<file path="src/rtl/uart_pkg.sv">
// Shared types and constants for the UART receive path.
package uart_pkg;

    // Receiver frame states, in frame order.
    typedef enum logic [2:0] {
        IDLE,
        START,
        DATA,
        PARITY,
        STOP
    } rx_state_e;

    // Values of PAR_TYP.
    localparam logic EVEN_PARITY = 1'b0;
    localparam logic ODD_PARITY  = 1'b1;

endpackage

</file>
<file path="src/rtl/uart_rx_sampler.sv">
// Bit-timing for the UART receiver.
// Counts clocks within a bit and takes a 3-sample majority vote around mid-bit.
// Asserts sample_done on the cycle the vote is valid.
module uart_rx_sampler
    import uart_pkg::*;
(
    input  logic       clk,
    input  logic       rst_n,
    input  logic       rx_in,
    input  logic [5:0] prescale,
    input  logic       run,          // count this cycle (a frame is in progress)
    input  logic       clear,        // abandon the current bit, restart from zero
    output logic       edge_last,    // last clock of the current bit
    output logic       sample_done,  // sampled_bit is valid this cycle
    output logic       sampled_bit
);

    logic [5:0] edge_cnt;
    logic [5:0] half;
    logic       smp_a;
    logic       smp_b;

    assign half        = {1'b0, prescale[5:1]};
    assign edge_last   = (edge_cnt == prescale - 6'd1);
    assign sample_done = run && (edge_cnt == half + 6'd1);
    // The third vote is the live line, so the decision lands one clock after the second sample.
    assign sampled_bit = (smp_a & smp_b) | (smp_a & rx_in) | (smp_b & rx_in);

    // Edge counter, plus capture of the two registered samples around mid-bit.
    always_ff @(posedge clk or negedge rst_n) begin
        if (!rst_n) begin
            edge_cnt <= '0;
            smp_a    <= 1'b0;
            smp_b    <= 1'b0;
        end else if (clear || !run) begin
            edge_cnt <= '0;
            smp_a    <= 1'b0;
            smp_b    <= 1'b0;
        end else begin
            // Plain 6-bit overflow also returns to zero, so an out-of-range prescale cannot stall.
            edge_cnt <= edge_last ? 6'd0 : edge_cnt + 6'd1;
            if (edge_cnt == half - 6'd1) smp_a <= rx_in;
            if (edge_cnt == half)        smp_b <= rx_in;
        end
    end

endmodule

</file>
<file path="src/rtl/uart_rx.sv">
// Oversampling UART receiver.
// Frame format: start bit, DATA_WIDTH data bits LSB first, optional parity bit, one stop bit.
// Good frames are presented on P_DATA with a one-cycle Data_Valid pulse.
module uart_rx
    import uart_pkg::*;
#(
    parameter int DATA_WIDTH = 8
) (
    input  logic                  CLK,
    input  logic                  RST,
    input  logic                  RX_IN,
    input  logic [5:0]            Prescale,
    input  logic                  PAR_EN,
    input  logic                  PAR_TYP,
    output logic                  Data_Valid,
    output logic [DATA_WIDTH-1:0] P_DATA
);

    localparam logic [3:0] LAST_DATA = 4'(DATA_WIDTH);

    rx_state_e             state;
    logic [3:0]            bit_cnt;
    logic [DATA_WIDTH-1:0] shreg;
    logic                  par_typ_q;
    logic                  par_err;
    logic                  stp_err;

    logic run;
    logic glitch;
    logic edge_last;
    logic sample_done;
    logic sampled_bit;
    logic stop_bad;

    // The cycle that first sees the line low in IDLE counts as clock 0 of the start bit.
    assign run    = (state != IDLE) || !RX_IN;
    assign glitch = (state == START) && sample_done && sampled_bit;
    // At the smallest prescale the stop decision and the end of the bit share a cycle,
    // so take the live vote when it is there.
    assign stop_bad = sample_done ? ~sampled_bit : stp_err;

    uart_rx_sampler u_sampler (
        .clk         (CLK),
        .rst_n       (RST),
        .rx_in       (RX_IN),
        .prescale    (Prescale),
        .run         (run),
        .clear       (glitch),
        .edge_last   (edge_last),
        .sample_done (sample_done),
        .sampled_bit (sampled_bit)
    );

    // Frame FSM with deserialiser, parity/stop checks and registered outputs.
    always_ff @(posedge CLK or negedge RST) begin
        if (!RST) begin
            state      <= IDLE;
            bit_cnt    <= '0;
            shreg      <= '0;
            par_typ_q  <= EVEN_PARITY;
            par_err    <= 1'b0;
            stp_err    <= 1'b0;
            P_DATA     <= '0;
            Data_Valid <= 1'b0;
        end else begin
            Data_Valid <= 1'b0;
            case (state)
                IDLE: begin
                    bit_cnt <= '0;
                    if (!RX_IN) begin
                        state   <= START;
                        par_err <= 1'b0;
                        stp_err <= 1'b0;
                    end
                end
                START: begin
                    if (glitch) begin
                        state   <= IDLE;
                        bit_cnt <= '0;
                    end else if (edge_last) begin
                        state   <= DATA;
                        bit_cnt <= 4'd1;
                    end
                end
                DATA: begin
                    if (sample_done) shreg <= {sampled_bit, shreg[DATA_WIDTH-1:1]};
                    if (edge_last) begin
                        bit_cnt <= bit_cnt + 4'd1;
                        if (bit_cnt == LAST_DATA) begin
                            par_typ_q <= PAR_TYP;
                            state     <= PAR_EN ? PARITY : STOP;
                        end
                    end
                end
                PARITY: begin
                    // Even: bit equals XOR of data; odd: its inverse.
                    if (sample_done) par_err <= sampled_bit ^ (^shreg) ^ par_typ_q;
                    if (edge_last) begin
                        bit_cnt <= bit_cnt + 4'd1;
                        state   <= STOP;
                    end
                end
                STOP: begin
                    if (sample_done) stp_err <= ~sampled_bit;
                    if (edge_last) begin
                        if (!par_err && !stop_bad) begin
                            P_DATA     <= shreg;
                            Data_Valid <= 1'b1;
                        end
                        bit_cnt <= '0;
                        if (!RX_IN) begin
                            state   <= START;
                            par_err <= 1'b0;
                            stp_err <= 1'b0;
                        end else begin
                            state <= IDLE;
                        end
                    end
                end
                default: state <= IDLE;
            endcase
        end
    end

endmodule

</file>
<file path="config.mk">
export PLATFORM = ihp-sg13g2
export DESIGN_NAME = uart_rx
export DESIGN_NICKNAME = d
export VERILOG_FILES = /design/src/rtl/uart_pkg.sv /design/src/rtl/uart_rx_sampler.sv /design/src/rtl/uart_rx.sv
export SDC_FILE = /design/constraint.sdc
export NUM_CORES = 1
export LEC_CHECK = 0
export BUFFER_PORTS_ARGS = -buffer_cell sg13g2_buf_4
export CORE_MARGIN = 20
export CORE_UTILIZATION = 25
export CTS_CLUSTER_SIZE = 5
export DETAILED_ROUTE_END_ITERATION = 8
export GPL_TIMING_DRIVEN = 0
export PLACE_DENSITY = 0.48
export SLEW_MARGIN = 20
export SYNTH_ARGS = -nofsm -noshare
export SYNTH_HDL_FRONTEND = slang
export SYNTH_SLANG_ARGS = --single-unit
</file>
<file path="constraint.sdc">
create_clock -name CLK -period 1.6 [get_ports CLK]
set_clock_uncertainty 0.15 [all_clocks]
set_input_delay 0.16 -clock CLK [delete_from_list [all_inputs] [get_ports CLK]]
set_output_delay 0.16 -clock CLK [all_outputs]
set_load 0.005 [all_outputs]
</file>
==> results of run 1 <==
metrics by stage:
step	hold WS, ns	power [mW]
final	0.0446	3.11
after global routing	0.0290	3.29
after CTS	0.0323	3.06
after detailed placement	0.138	2.46
after global placement	0.126	2.44
after floorplan	0.107	2.23
area by class of cell:
class	instances	area, sq um	area share (%)
multi-input cells	177	2060	42.1
plain buffers	8	145	2.97
clock buffers	9	131	2.67
flip-flops and latches	35	1720	35.2
clock inverters	5	27.2	0.557
inverters	14	76.2	1.56
repair buffers	62	726	14.9
layer usage:
metal | up-vias | routed length [microns] | track usage, %
Metal1 | 1001 | - | -
Metal2 | 785 | 3730 | 8.46
Metal3 | 32 | 3350 | 6.25
Metal4 | 0 | 124 | 0
Metal5 | - | 0 | 0
report_power, final:
group	switching (mW)	internal, mW	total, mW
Combinational	0.562	0.582	1.14
Clock	0.215	0.215	0.431
Sequential	0.109	1.43	1.54
Total	0.887	2.23	3.11
critical path, cell delays in order, from the launching register on:
cell and delay [ns]:
dfrbpq_2 0.21, buf_1 0.08, xor2_1 0.13, nand4_1 0.15, a221oi_1 0.20, buf_2 0.13
mux2_1 0.17, or4_1 0.19, buf_8 0.10, mux2_1 0.13
cell families after synthesis:
| family | after synthesis |
|---|---|
| AO/OA/AOI/OAI | 42 |
| XOR/XNOR | 28 |
| buffers and inverters | 27 |
| flip-flops | 35 |
| multiplexers | 23 |
| AND/OR/NAND/NOR | 84 |
state kept, by name, indices dropped and copies added, names as in the netlist, 3 cells and up:
| name | cells |
|---|---|
| bit_cnt | 4 |
| state | 3 |
| P_DATA | 8 |
| shreg | 8 |
| u_sampler.edge_cnt | 6 |
cell usage in the layout, fill, tap and decap left out, types with 3 or more instances in the layout:
cell and instances:
mux2_1 23, nor2_1 19, dfrbpq_2 4, nand3_1 5
nand2b_1 3, xnor2_1 18, a21o_1 4, buf_4 30
inv_1 19, nand2_2 3, a221oi_1 4, dfrbpq_1 31
a22oi_1 5, nor4_1 4, o21ai_1 20, nor2b_2 3
buf_2 9, nor3_1 8, xor2_1 10, or2_1 3
buf_1 29, nor2b_1 6, nand2_1 9, buf_8 9
a21oi_1 7, nand4_1 5, and2_1 6
worst min path at each step:
stage | depth (start not counted) | slack (ns) | start | to
after detailed placement | 2 | 0.14 | par_err$_DFFE_PN0P_ | par_err$_DFFE_PN0P_
after CTS | 3 | 0.03 | RX_IN | par_err$_DFFE_PN0P_
after global routing | 3 | 0.03 | RX_IN | par_err$_DFFE_PN0P_
after global placement | 2 | 0.13 | par_err$_DFFE_PN0P_ | par_err$_DFFE_PN0P_
after floorplan | 0 | 0.11 | RST | Data_Valid$_DFF_PN0_
final | 3 | 0.04 | RX_IN | par_err$_DFFE_PN0P_
repair_timing:
item,CTS,global route
pin swaps,16,9
setup buffers,22,10
resized for setup,31,10
endpoints found under the hold margin,1,0
endpoints found under the setup margin,32,30
hold buffers,1,0
==> flow_metrics.py, run 1 <==
metrics = {
    "cells_and_area": {
        "final_cells": 310,
        "area_growth_pct": 22.6,
        "drive_above_1_share_pct": 21.0,
        "nets": 318,
        "final.fill_count": 1011,
        "n_antenna_cell": 0,
        "finalInstanceArea_sq_um": 4890,
        "final_util_pct": 32.1,
    },
    "floorplan": {
        "num_tap_cells": 0,
        "die_h_microns": 166,
        "start_util_pct": 26.2,
        "die_x_microns": 166,
        "die_area_sq_um": 27600,
        "core_area_sq_um": 15200,
        "io_pins": 20,
        "rows": 32,
    },
    "detailed_routing": {
        "drt_iter0_markers": 115,
        "vias": 1818,
        "drc_errors": 0,
        "drt-total-wl_microns": 7200,
        "antenna_left": 0,
        "vias_per_cell": 5.86,
        "first_pass_iters": 4,
        "wl_per_cell_microns": 23.2,
    },
    "yosys": {
        "ys_ff_latch": 35,
        "yosysTopAreaCell": "dfrbpq_1",
        "syn-num-nets": 250,
        "yosysWarnings": 1,
        "synth.top_cell.area_share_pct": 43.0,
        "synthXorXnorAreaFrac_pct": 10.2,
        "synth_flop_cell": "dfrbpq_1",
        "synth_compound_area_share_pct": 10.8,
        "synthCells": 239,
        "synth_comb_area_leader": "simple AND/OR/NAND/NOR gates",
        "synth_simple_gate_area_share_pct": 19.3,
        "syn_area_sq_um": 3990,
        "synthTopCellsByArea": "dfrbpq_1 (43%), mux2_1 (10%), xnor2_1 (6.6%)",
        "synth_cell_types": 30,
        "synth_common_cells": "dfrbpq_1 (35), mux2_1 (23), o21ai_1 (20)",
        "yosysMostFrequentCell": "dfrbpq_1",
        "ys_seq_area_share_pct": 43.0,
        "syn_area_per_cell_sq_um": 16.7,
        "muxShareOfSynthArea_pct": 10.5,
    },
    "global_route": {
        "grt_pass1_vias": 1888,
        "grt_pass1_wl_microns": 11600,
        "grt_remaining_overflow": 0,
        "grt_max_degree": 9,
        "grt.total_usage_pct": 3.62,
        "antenna_found_initial": 0,
    },
    "sta": {
        "setup_viol": 14,
        "final_period_minus_worst_setup_slack_ns": 1.76,
        "fin_crit_sh_pct": 110,
        "relSlewSlack_pct": 89.4,
        "drv_fanout": 0,
        "clock.fmax_mhz": 569,
        "hold_violations": 0,
        "fin_ws_ns": -0.158,
        "tns_ns": -1.68,
        "finalMaxSlewViolations": 0,
        "tightest_slew_ns": 0.265,
        "rsz0062_at_grt": "yes",
    },
    "worst_setup_path": {
        "cp.required_ns": 1.56,
        "worstSetupEndpoint": "P_DATA[3]$_DFFE_PN0P_",
        "path_class": "flop to flop",
        "startpoint": "u_sampler.edge_cnt[3]$_DFF_PN0_",
        "arrival_ns": 1.72,
        "timing.rr.start": "u_sampler.edge_cnt[3]$_DFF_PN0_",
        "start_kind": "flop",
        "reg2reg_setup_slack_ns": -0.16,
        "r2r_cells": 9,
        "cp-end-kind": "flop",
        "r2r-end": "P_DATA[3]$_DFFE_PN0P_",
        "worstPathMaxFanout": 8,
    },
    "place": {
        "dp.cells": 271,
        "gp_congestion": 0.487,
        "place_area_sq_um": 4360,
        "hpwlAfterDp_microns": 5200,
        "portBuffers": 18,
        "pre_cts_ws_ns": -0.645,
    },
    "clocking": {
        "clk_latency_ns": 0.22,
        "cts_buffer_depth": 2,
        "cts_made_buffers": 9,
        "htreeDepth": 3,
        "cts-root-buf": "buf_4",
        "path_clk_slew_ns": 0.04,
        "cts_tree": "done",
        "cts_sinks": 35,
    },
    "pwr": {
        "p_leak_nw": 671,
        "irDropWorstVdd_uv": 6620,
        "power.density_nw_per_um2": 637,
    },
    "status": {
        "status": "finished with violations",
        "violations": "negative setup slack",
    },
    "worst_hold_path": {
        "hp-class": "input port to flop",
    },
    "job": {
        "maxCapViolCount": 0,
    },
}
Power figures use the tool's default switching activity.
==> inputs of run 2 (changes only) <==
CELL_PAD_IN_SITES_DETAIL_PLACEMENT = 1   (was default)
CELL_PAD_IN_SITES_GLOBAL_PLACEMENT = 2   (was default)
PLACE_DENSITY = 0.63   (was 0.48)
==> run 2 against run 1 <==
Net effect:
- the run still ends with negative setup slack unresolved
- flip-flop and latch count did not move
- combinational power about the same
- register-to-register slack gained 0.06 ns
- global-route usage is 0.43 points higher
- total power shrank 0.16%
- highest routed layer unchanged
==> flow_metrics.py, run 2 (synthesized netlist as in run 1, its figures left out) <==
metrics = {
    "job": {
        "maxCapViolCount": 0,
    },
    "sta": {
        "drv_fanout": 0,
        "tightest_slew_ns": 0.278,
        "setup_viol": 13,
        "final_period_minus_worst_setup_slack_ns": 1.70,
        "fin_ws_ns": -0.0993,
        "hold_violations": 0,
        "timing.hold.ws_ns": 0.0414,
        "finalMaxSlewViolations": 0,
        "clock.fmax_mhz": 588,
        "rsz0062_at_grt": "yes",
        "fin_crit_sh_pct": 106,
        "relSlewSlack_pct": 88.9,
    },
    "detailed_routing": {
        "drt_iter0_markers": 88,
        "wirelength_metal2_microns": 4440,
        "vias": 1849,
        "drc_errors": 0,
        "first_pass_iters": 4,
        "highest_layer": "Metal4",
        "wl_metal3_microns": 3600,
        "antenna_left": 0,
        "vias_per_cell": 5.96,
        "drt-total-wl_microns": 8090,
        "wl_per_cell_microns": 26.1,
        "metal4_wirelength_microns": 53,
    },
    "global_route": {
        "grt_pass1_wl_microns": 12800,
        "grt_pass1_vias": 2027,
        "grt.total_usage_pct": 4.05,
        "grt_max_degree": 9,
        "grt_remaining_overflow": 0,
        "antenna_found_initial": 0,
    },
    "pwr": {
        "p_sw_share_pct": 28.9,
        "p_int_mw": 2.21,
        "irDropWorstVdd_uv": 6580,
        "power.density_nw_per_um2": 632,
        "p_leak_nw": 645,
        "p_comb_share_pct": 35.9,
        "clock_power_share_pct": 13.9,
        "switching_power_mw": 0.900,
        "total_power_mw": 3.11,
        "seqPwrFrac_pct": 50.2,
    },
    "floorplan": {
        "rows": 32,
        "core_area_sq_um": 15200,
        "die_x_microns": 166,
        "die_h_microns": 166,
        "die_area_sq_um": 27600,
        "start_util_pct": 26.2,
        "num_tap_cells": 0,
        "io_pins": 20,
    },
    "clocking": {
        "path_clk_slew_ns": 0.04,
        "cts-root-buf": "buf_4",
        "clk_latency_ns": 0.23,
        "cts_sinks": 35,
        "cts_buffer_depth": 2,
        "cts_tree": "done",
        "cts_made_buffers": 9,
        "htreeDepth": 3,
    },
    "worst_setup_path": {
        "cp-end-kind": "flop",
        "worstPathMaxFanout": 8,
        "r2r_cells": 9,
        "reg2reg_setup_slack_ns": -0.1,
        "r2r-end": "P_DATA[2]$_DFFE_PN0P_",
        "cp.required_ns": 1.56,
        "path_class": "input port to flop",
        "timing.rr.start": "u_sampler.edge_cnt[3]$_DFF_PN0_",
        "arrival_ns": 1.66,
        "start_kind": "input port",
    },
    "cells_and_area": {
        "final_common_cell": "buf_1",
        "drive_above_1_share_pct": 22.3,
        "layout_common_cells": "buf_1 (31), buf_4 (29), dfrbpq_1 (28)",
        "final_cells": 310,
        "nets": 318,
        "reg_top3": "P_DATA: 8 flops, shreg: 8 flops, u_sampler.edge_cnt: 6 flops",
        "area_growth_pct": 23.3,
        "n_antenna_cell": 0,
        "final_util_pct": 32.3,
    },
    "worst_hold_path": {
        "hold_end": "par_err$_DFFE_PN0P_",
        "whs_path_depth": 3,
        "hp-class": "input port to flop",
        "hp-start": "RX_IN",
    },
    "place": {
        "portBuffers": 18,
        "hpwlAfterDp_microns": 5930,
        "dp.cells": 272,
        "gp_congestion": 0.481,
    },
    "status": {
        "violations": "negative setup slack",
        "status": "finished with violations",
    },
}
-- run 2: cell count changes in the layout (fill, tap and decap cells not counted), moves of 2 or more --
cell / change
dfrbpq_1: -3
dfrbpq_2: +3
buf_1: +2
buf_2: -2
nor2_1: -2
nor2_2: +2
-- run 2: area by class of cell --
class | count | area (sq um)
timing repair buffer | 62 | 722
multi-input combinational | 177 | 2080
buffer | 8 | 154
fill | 1096 | 10300
clock buffer | 9 | 131
inverter | 14 | 76.2
clock inverter | 5 | 27.2
sequential | 35 | 1730
-- run 2: worst max path at each step --
| stage | start | to | slack [ns] | depth (start not counted) |
|---|---|---|---|---|
| finish | Prescale[3] | P_DATA[2]$_DFFE_PN0P_ | -0.1 | 12 |
| global route | u_sampler.edge_cnt[3]$_DFF_PN0_ | P_DATA[2]$_DFFE_PN0P_ | -0.18 | 9 |
| CTS | u_sampler.edge_cnt[4]$_DFF_PN0_ | P_DATA[5]$_DFFE_PN0P_ | -0.13 | 9 |
| detailed placement | u_sampler.edge_cnt[4]$_DFF_PN0_ | P_DATA[1]$_DFFE_PN0P_ | -0.64 | 11 |
| global placement | Prescale[2] | P_DATA[2]$_DFFE_PN0P_ | -0.36 | 10 |
| floorplan | Prescale[3] | P_DATA[0]$_DFFE_PN0P_ | -0.06 | 10 |
-- run 2: metal layers --
metal   vias up  GRT usage (%)
Metal5        -              0
Metal4        0              0
Metal3        7           6.56
Metal2      848           10.0
Metal1      994              -
-- run 2: through the flow --
| stage | instance area [sq um] | setup slack (ns) | TNS (ns) |
|---|---|---|---|
| floorplan | 4000 | -0.0632 | -0.506 |
| CTS | 4790 | -0.132 | -1.27 |
| global route | 4920 | -0.182 | -2.51 |
| global placement | 4260 | -0.358 | -6.52 |
| finish | 4920 | -0.0993 | -1.01 |
| detailed placement | 4370 | -0.638 | -14.65 |
-- run 2: power groups by stage --
stage | combinational, mW | sequential, mW | clock [mW]
detailed placement | 0.974 | 1.52 | 0
global placement | 0.940 | 1.52 | 0
global route | 1.24 | 1.58 | 0.482
floorplan | 0.729 | 1.50 | 0
CTS | 1.10 | 1.55 | 0.444
finish | 1.11 | 1.56 | 0.432
-- run 2: timing repair --
action / 4_1_cts / 5_1_grt
hold endpoints to repair: 1 / 0
setup buffers: 17 / 12
endpoints found under the setup margin: 33 / 30
gates resized for setup: 34 / 16
pin swaps: 13 / 21
hold buffers: 1 / 0
-- run 2: critical path, cell delays in order --
cell and delay (ns):
buf_16 0.05, buf_4 0.11, nand4_1 0.10, buf_2 0.11
xor2_1 0.09, nand3b_1 0.10, a221oi_1 0.19, buf_2 0.14
mux2_1 0.17, or4_1 0.21, buf_8 0.10, mux2_1 0.13
==> inputs of run 3 (changes only) <==
CORE_ASPECT_RATIO = 0.6   (was default)
SYNTH_HIERARCHICAL = 1   (was default)
==> run 3 against run 2 <==
Net effect:
- the run still ends with negative setup slack unresolved
- sequential power down 5%
- via count up 1.8%
- critical path depth up 3
- utilization up 3.0 points
- synthesized cell count down 3.8%
- cell area up 5.0%
- combinational power about the same
- final cell count up 1.9%
- critical path type unchanged
- critical endpoint is now P_DATA[3]$_DFFE_PN0P_
==> flow_metrics.py, run 3 <==
metrics = {
    "worst_setup_path": {
        "cp.required_ns": 1.50,
        "worstPathMaxFanout": 8,
        "start_kind": "input port",
        "path_class": "input port to flop",
        "arrival_ns": 1.82,
        "cp-end-kind": "flop",
    },
    "global_route": {
        "grt_pass1_vias": 2197,
        "grt_remaining_overflow": 0,
        "grt_max_degree": 9,
        "grt_pass1_wl_microns": 13900,
        "grt.total_usage_pct": 4.40,
        "antenna_found_initial": 0,
    },
    "sta": {
        "drv_fanout": 0,
        "timing.hold.ws_ns": 0.0372,
        "hold_violations": 0,
        "tightest_slew_ns": 0.339,
        "fin_crit_sh_pct": 120,
        "relSlewSlack_pct": 86.5,
        "final_period_minus_worst_setup_slack_ns": 1.92,
        "setup_viol": 34,
        "rsz0062_at_grt": "yes",
        "finalMaxSlewViolations": 0,
        "fin_ws_ns": -0.315,
        "clock.fmax_mhz": 522,
    },
    "yosys": {
        "ys_seq_area_share_pct": 43.7,
        "syn_area_per_cell_sq_um": 17.1,
        "synth_common_cells": "dfrbpq_1 (35), o21ai_1 (22), xnor2_1 (19)",
        "syn-num-nets": 241,
        "yosysMostFrequentCell": "dfrbpq_1",
        "yosysWarnings": 4,
        "synth_flop_cell": "dfrbpq_1",
        "synth.top_cell.area_share_pct": 43.7,
        "syn_area_sq_um": 3920,
        "muxShareOfSynthArea_pct": 8.33,
        "yosysTopAreaCell": "dfrbpq_1",
        "synthXorXnorAreaFrac_pct": 11.5,
        "synthCells": 230,
        "ys_ff_latch": 35,
        "synth_cell_types": 31,
        "synth_simple_gate_area_share_pct": 22.6,
        "synth_comb_area_leader": "simple AND/OR/NAND/NOR gates",
        "synth_compound_area_share_pct": 9.53,
        "synthTopCellsByArea": "dfrbpq_1 (44%), mux2_1 (8.3%), xnor2_1 (7.0%)",
    },
    "detailed_routing": {
        "drt-total-wl_microns": 8900,
        "metal4_wirelength_microns": 11,
        "vias_per_cell": 5.96,
        "drt_iter0_markers": 88,
        "first_pass_iters": 4,
        "wl_per_cell_microns": 28.2,
        "antenna_left": 0,
        "drc_errors": 0,
        "wirelength_metal2_microns": 4350,
        "vias": 1883,
        "wl_metal3_microns": 4530,
    },
    "cells_and_area": {
        "layout_common_cells": "buf_1 (39), dfrbpq_1 (33), o21ai_1 (22)",
        "drive_above_1_share_pct": 23.1,
        "finalInstanceArea_sq_um": 5160,
        "final.fill_count": 1040,
        "final_common_cell": "buf_1",
        "nets": 324,
        "n_antenna_cell": 0,
        "reg_top3": "P_DATA: 8 flops, shreg: 8 flops, u_sampler/edge_cnt: 6 flops",
        "area_growth_pct": 31.6,
    },
    "floorplan": {
        "num_tap_cells": 0,
        "start_util_pct": 26.8,
        "die_area_sq_um": 27600,
        "die_h_microns": 137,
        "rows": 24,
        "die_x_microns": 202,
        "io_pins": 20,
        "core_area_sq_um": 14600,
    },
    "pwr": {
        "power.density_nw_per_um2": 637,
        "total_power_mw": 3.29,
        "seqPwrFrac_pct": 44.9,
        "clock_power_share_pct": 20.9,
        "p_leak_nw": 598,
        "p_int_mw": 2.36,
        "irDropWorstVdd_uv": 5690,
        "p_sw_share_pct": 28.1,
        "switching_power_mw": 0.924,
        "p_comb_share_pct": 34.2,
    },
    "place": {
        "place_area_sq_um": 4310,
        "portBuffers": 18,
        "hpwlAfterDp_microns": 6110,
        "gp_congestion": 0.480,
        "pre_cts_ws_ns": -1.03,
    },
    "job": {
        "maxCapViolCount": 0,
    },
    "clocking": {
        "cts-root-buf": "buf_8",
        "cts_tree": "done",
        "path_clk_slew_ns": 0.03,
        "clk_latency_ns": 0.17,
        "cts_buffer_depth": 2,
        "htreeDepth": 3,
        "cts_made_buffers": 9,
        "postCtsHoldBufs": 0,
        "cts_sinks": 35,
    },
    "status": {
        "status": "finished with violations",
        "violations": "negative setup slack",
    },
    "worst_hold_path": {
        "hp-class": "input port to flop",
    },
}
## run 3: cell types whose count changed in the layout (fill, tap and decap cells not counted), sizes merged, moves of 4 or more
cell and change:
buf +12, nand2b +12, inv -9, nand3 +7, nor2 -7, nor3 +6, a21o -5, mux2 -5
a21oi +4, nor4 -4
## run 3: through the flow
stage	utilization [%]	cells	setup TNS, ns
floorplan	-	230	-0.894
global placement	28.8	248	-11.38
detailed placement	29.4	260	-22.04
CTS	34.3	312	-6.73
global route	35.3	316	-10.26
finish	35.3	316	-5.79
## run 3: timing repair
item / 4_1_cts / 5_1_grt
endpoints found under the setup margin: 35 / 35
pin swaps: 12 / 18
resized for setup: 24 / 15
setup buffers: 39 / 12
## run 3: worst paths after layout
kind                                                  from                               to  slack [ns]  cells past startpoint
max in group asynchronous                              RST  u_sampler/edge_cnt[4]$_DFF_PN0_        0.52                      4
min reg2reg                            par_err$_DFFE_PN0P_              par_err$_DFFE_PN0P_        0.15                      2
min                                                PAR_TYP            par_typ_q$_DFFE_PN0P_        0.04                      2
min in group asynchronous                              RST      u_sampler/smp_a$_DFFE_PN0P_        0.22                      2
max                                            Prescale[1]            P_DATA[3]$_DFFE_PN0P_       -0.32                     15
max reg2reg                u_sampler/edge_cnt[1]$_DFF_PN0_            P_DATA[3]$_DFFE_PN0P_       -0.32                     12
## run 3: cell type report
class	instances	area [sq um]	area share, %
Buffer	8	187	3.62
Sequential cell	35	1720	33.3
Timing Repair Buffer	73	894	17.3
Inverter	5	27.2	0.527
Multi-Input combinational cell	181	2100	40.6
Clock inverter	5	27.2	0.527
Clock buffer	9	212	4.11
## run 3: metal layers
layer / GRT usage, % / part of all wire, % / vias to the layer above
Metal2: 8.90 / 49 / 879
Metal4: 0 / 0.12 / 0
Metal1: - / - / 1000
Metal5: 0 / 0 / -
Metal3: 8.66 / 51 / 4
## run 3: kinds of logic (layout without fill, tap and decap cells)
| kind of cell | count (synthesis) | in the layout |
|---|---|---|
| compound gates | 39 | 39 |
| xor+xnor | 31 | 31 |
| buf+inv | 14 | 100 |
| flops | 35 | 35 |
| mux | 18 | 18 |
| simple gates | 93 | 93 |
## run 3: worst max-delay path, cell delays in order
cell	delay (ns)
buf_16	0.05
buf_16	0.06
buf_16	0.06
and4_1	0.16
xor2_1	0.12
a21oi_1	0.07
o21ai_1	0.15
and4_2	0.25
nand2_2	0.07
o21ai_1	0.07
nand3_1	0.15
nor3_2	0.12
buf_8	0.11
buf_16	0.07
mux2_1	0.15
## run 3: power groups by stage
stage / combinational, mW / clock, mW / sequential, mW
6_report: 1.12 / 0.687 / 1.48
2_1_floorplan: 0.624 / 0 / 1.44
4_1_cts: 0.995 / 0.701 / 1.46
3_5_place_dp: 0.827 / 0 / 1.46
5_1_grt: 1.21 / 0.743 / 1.49
3_3_place_gp: 0.813 / 0 / 1.46
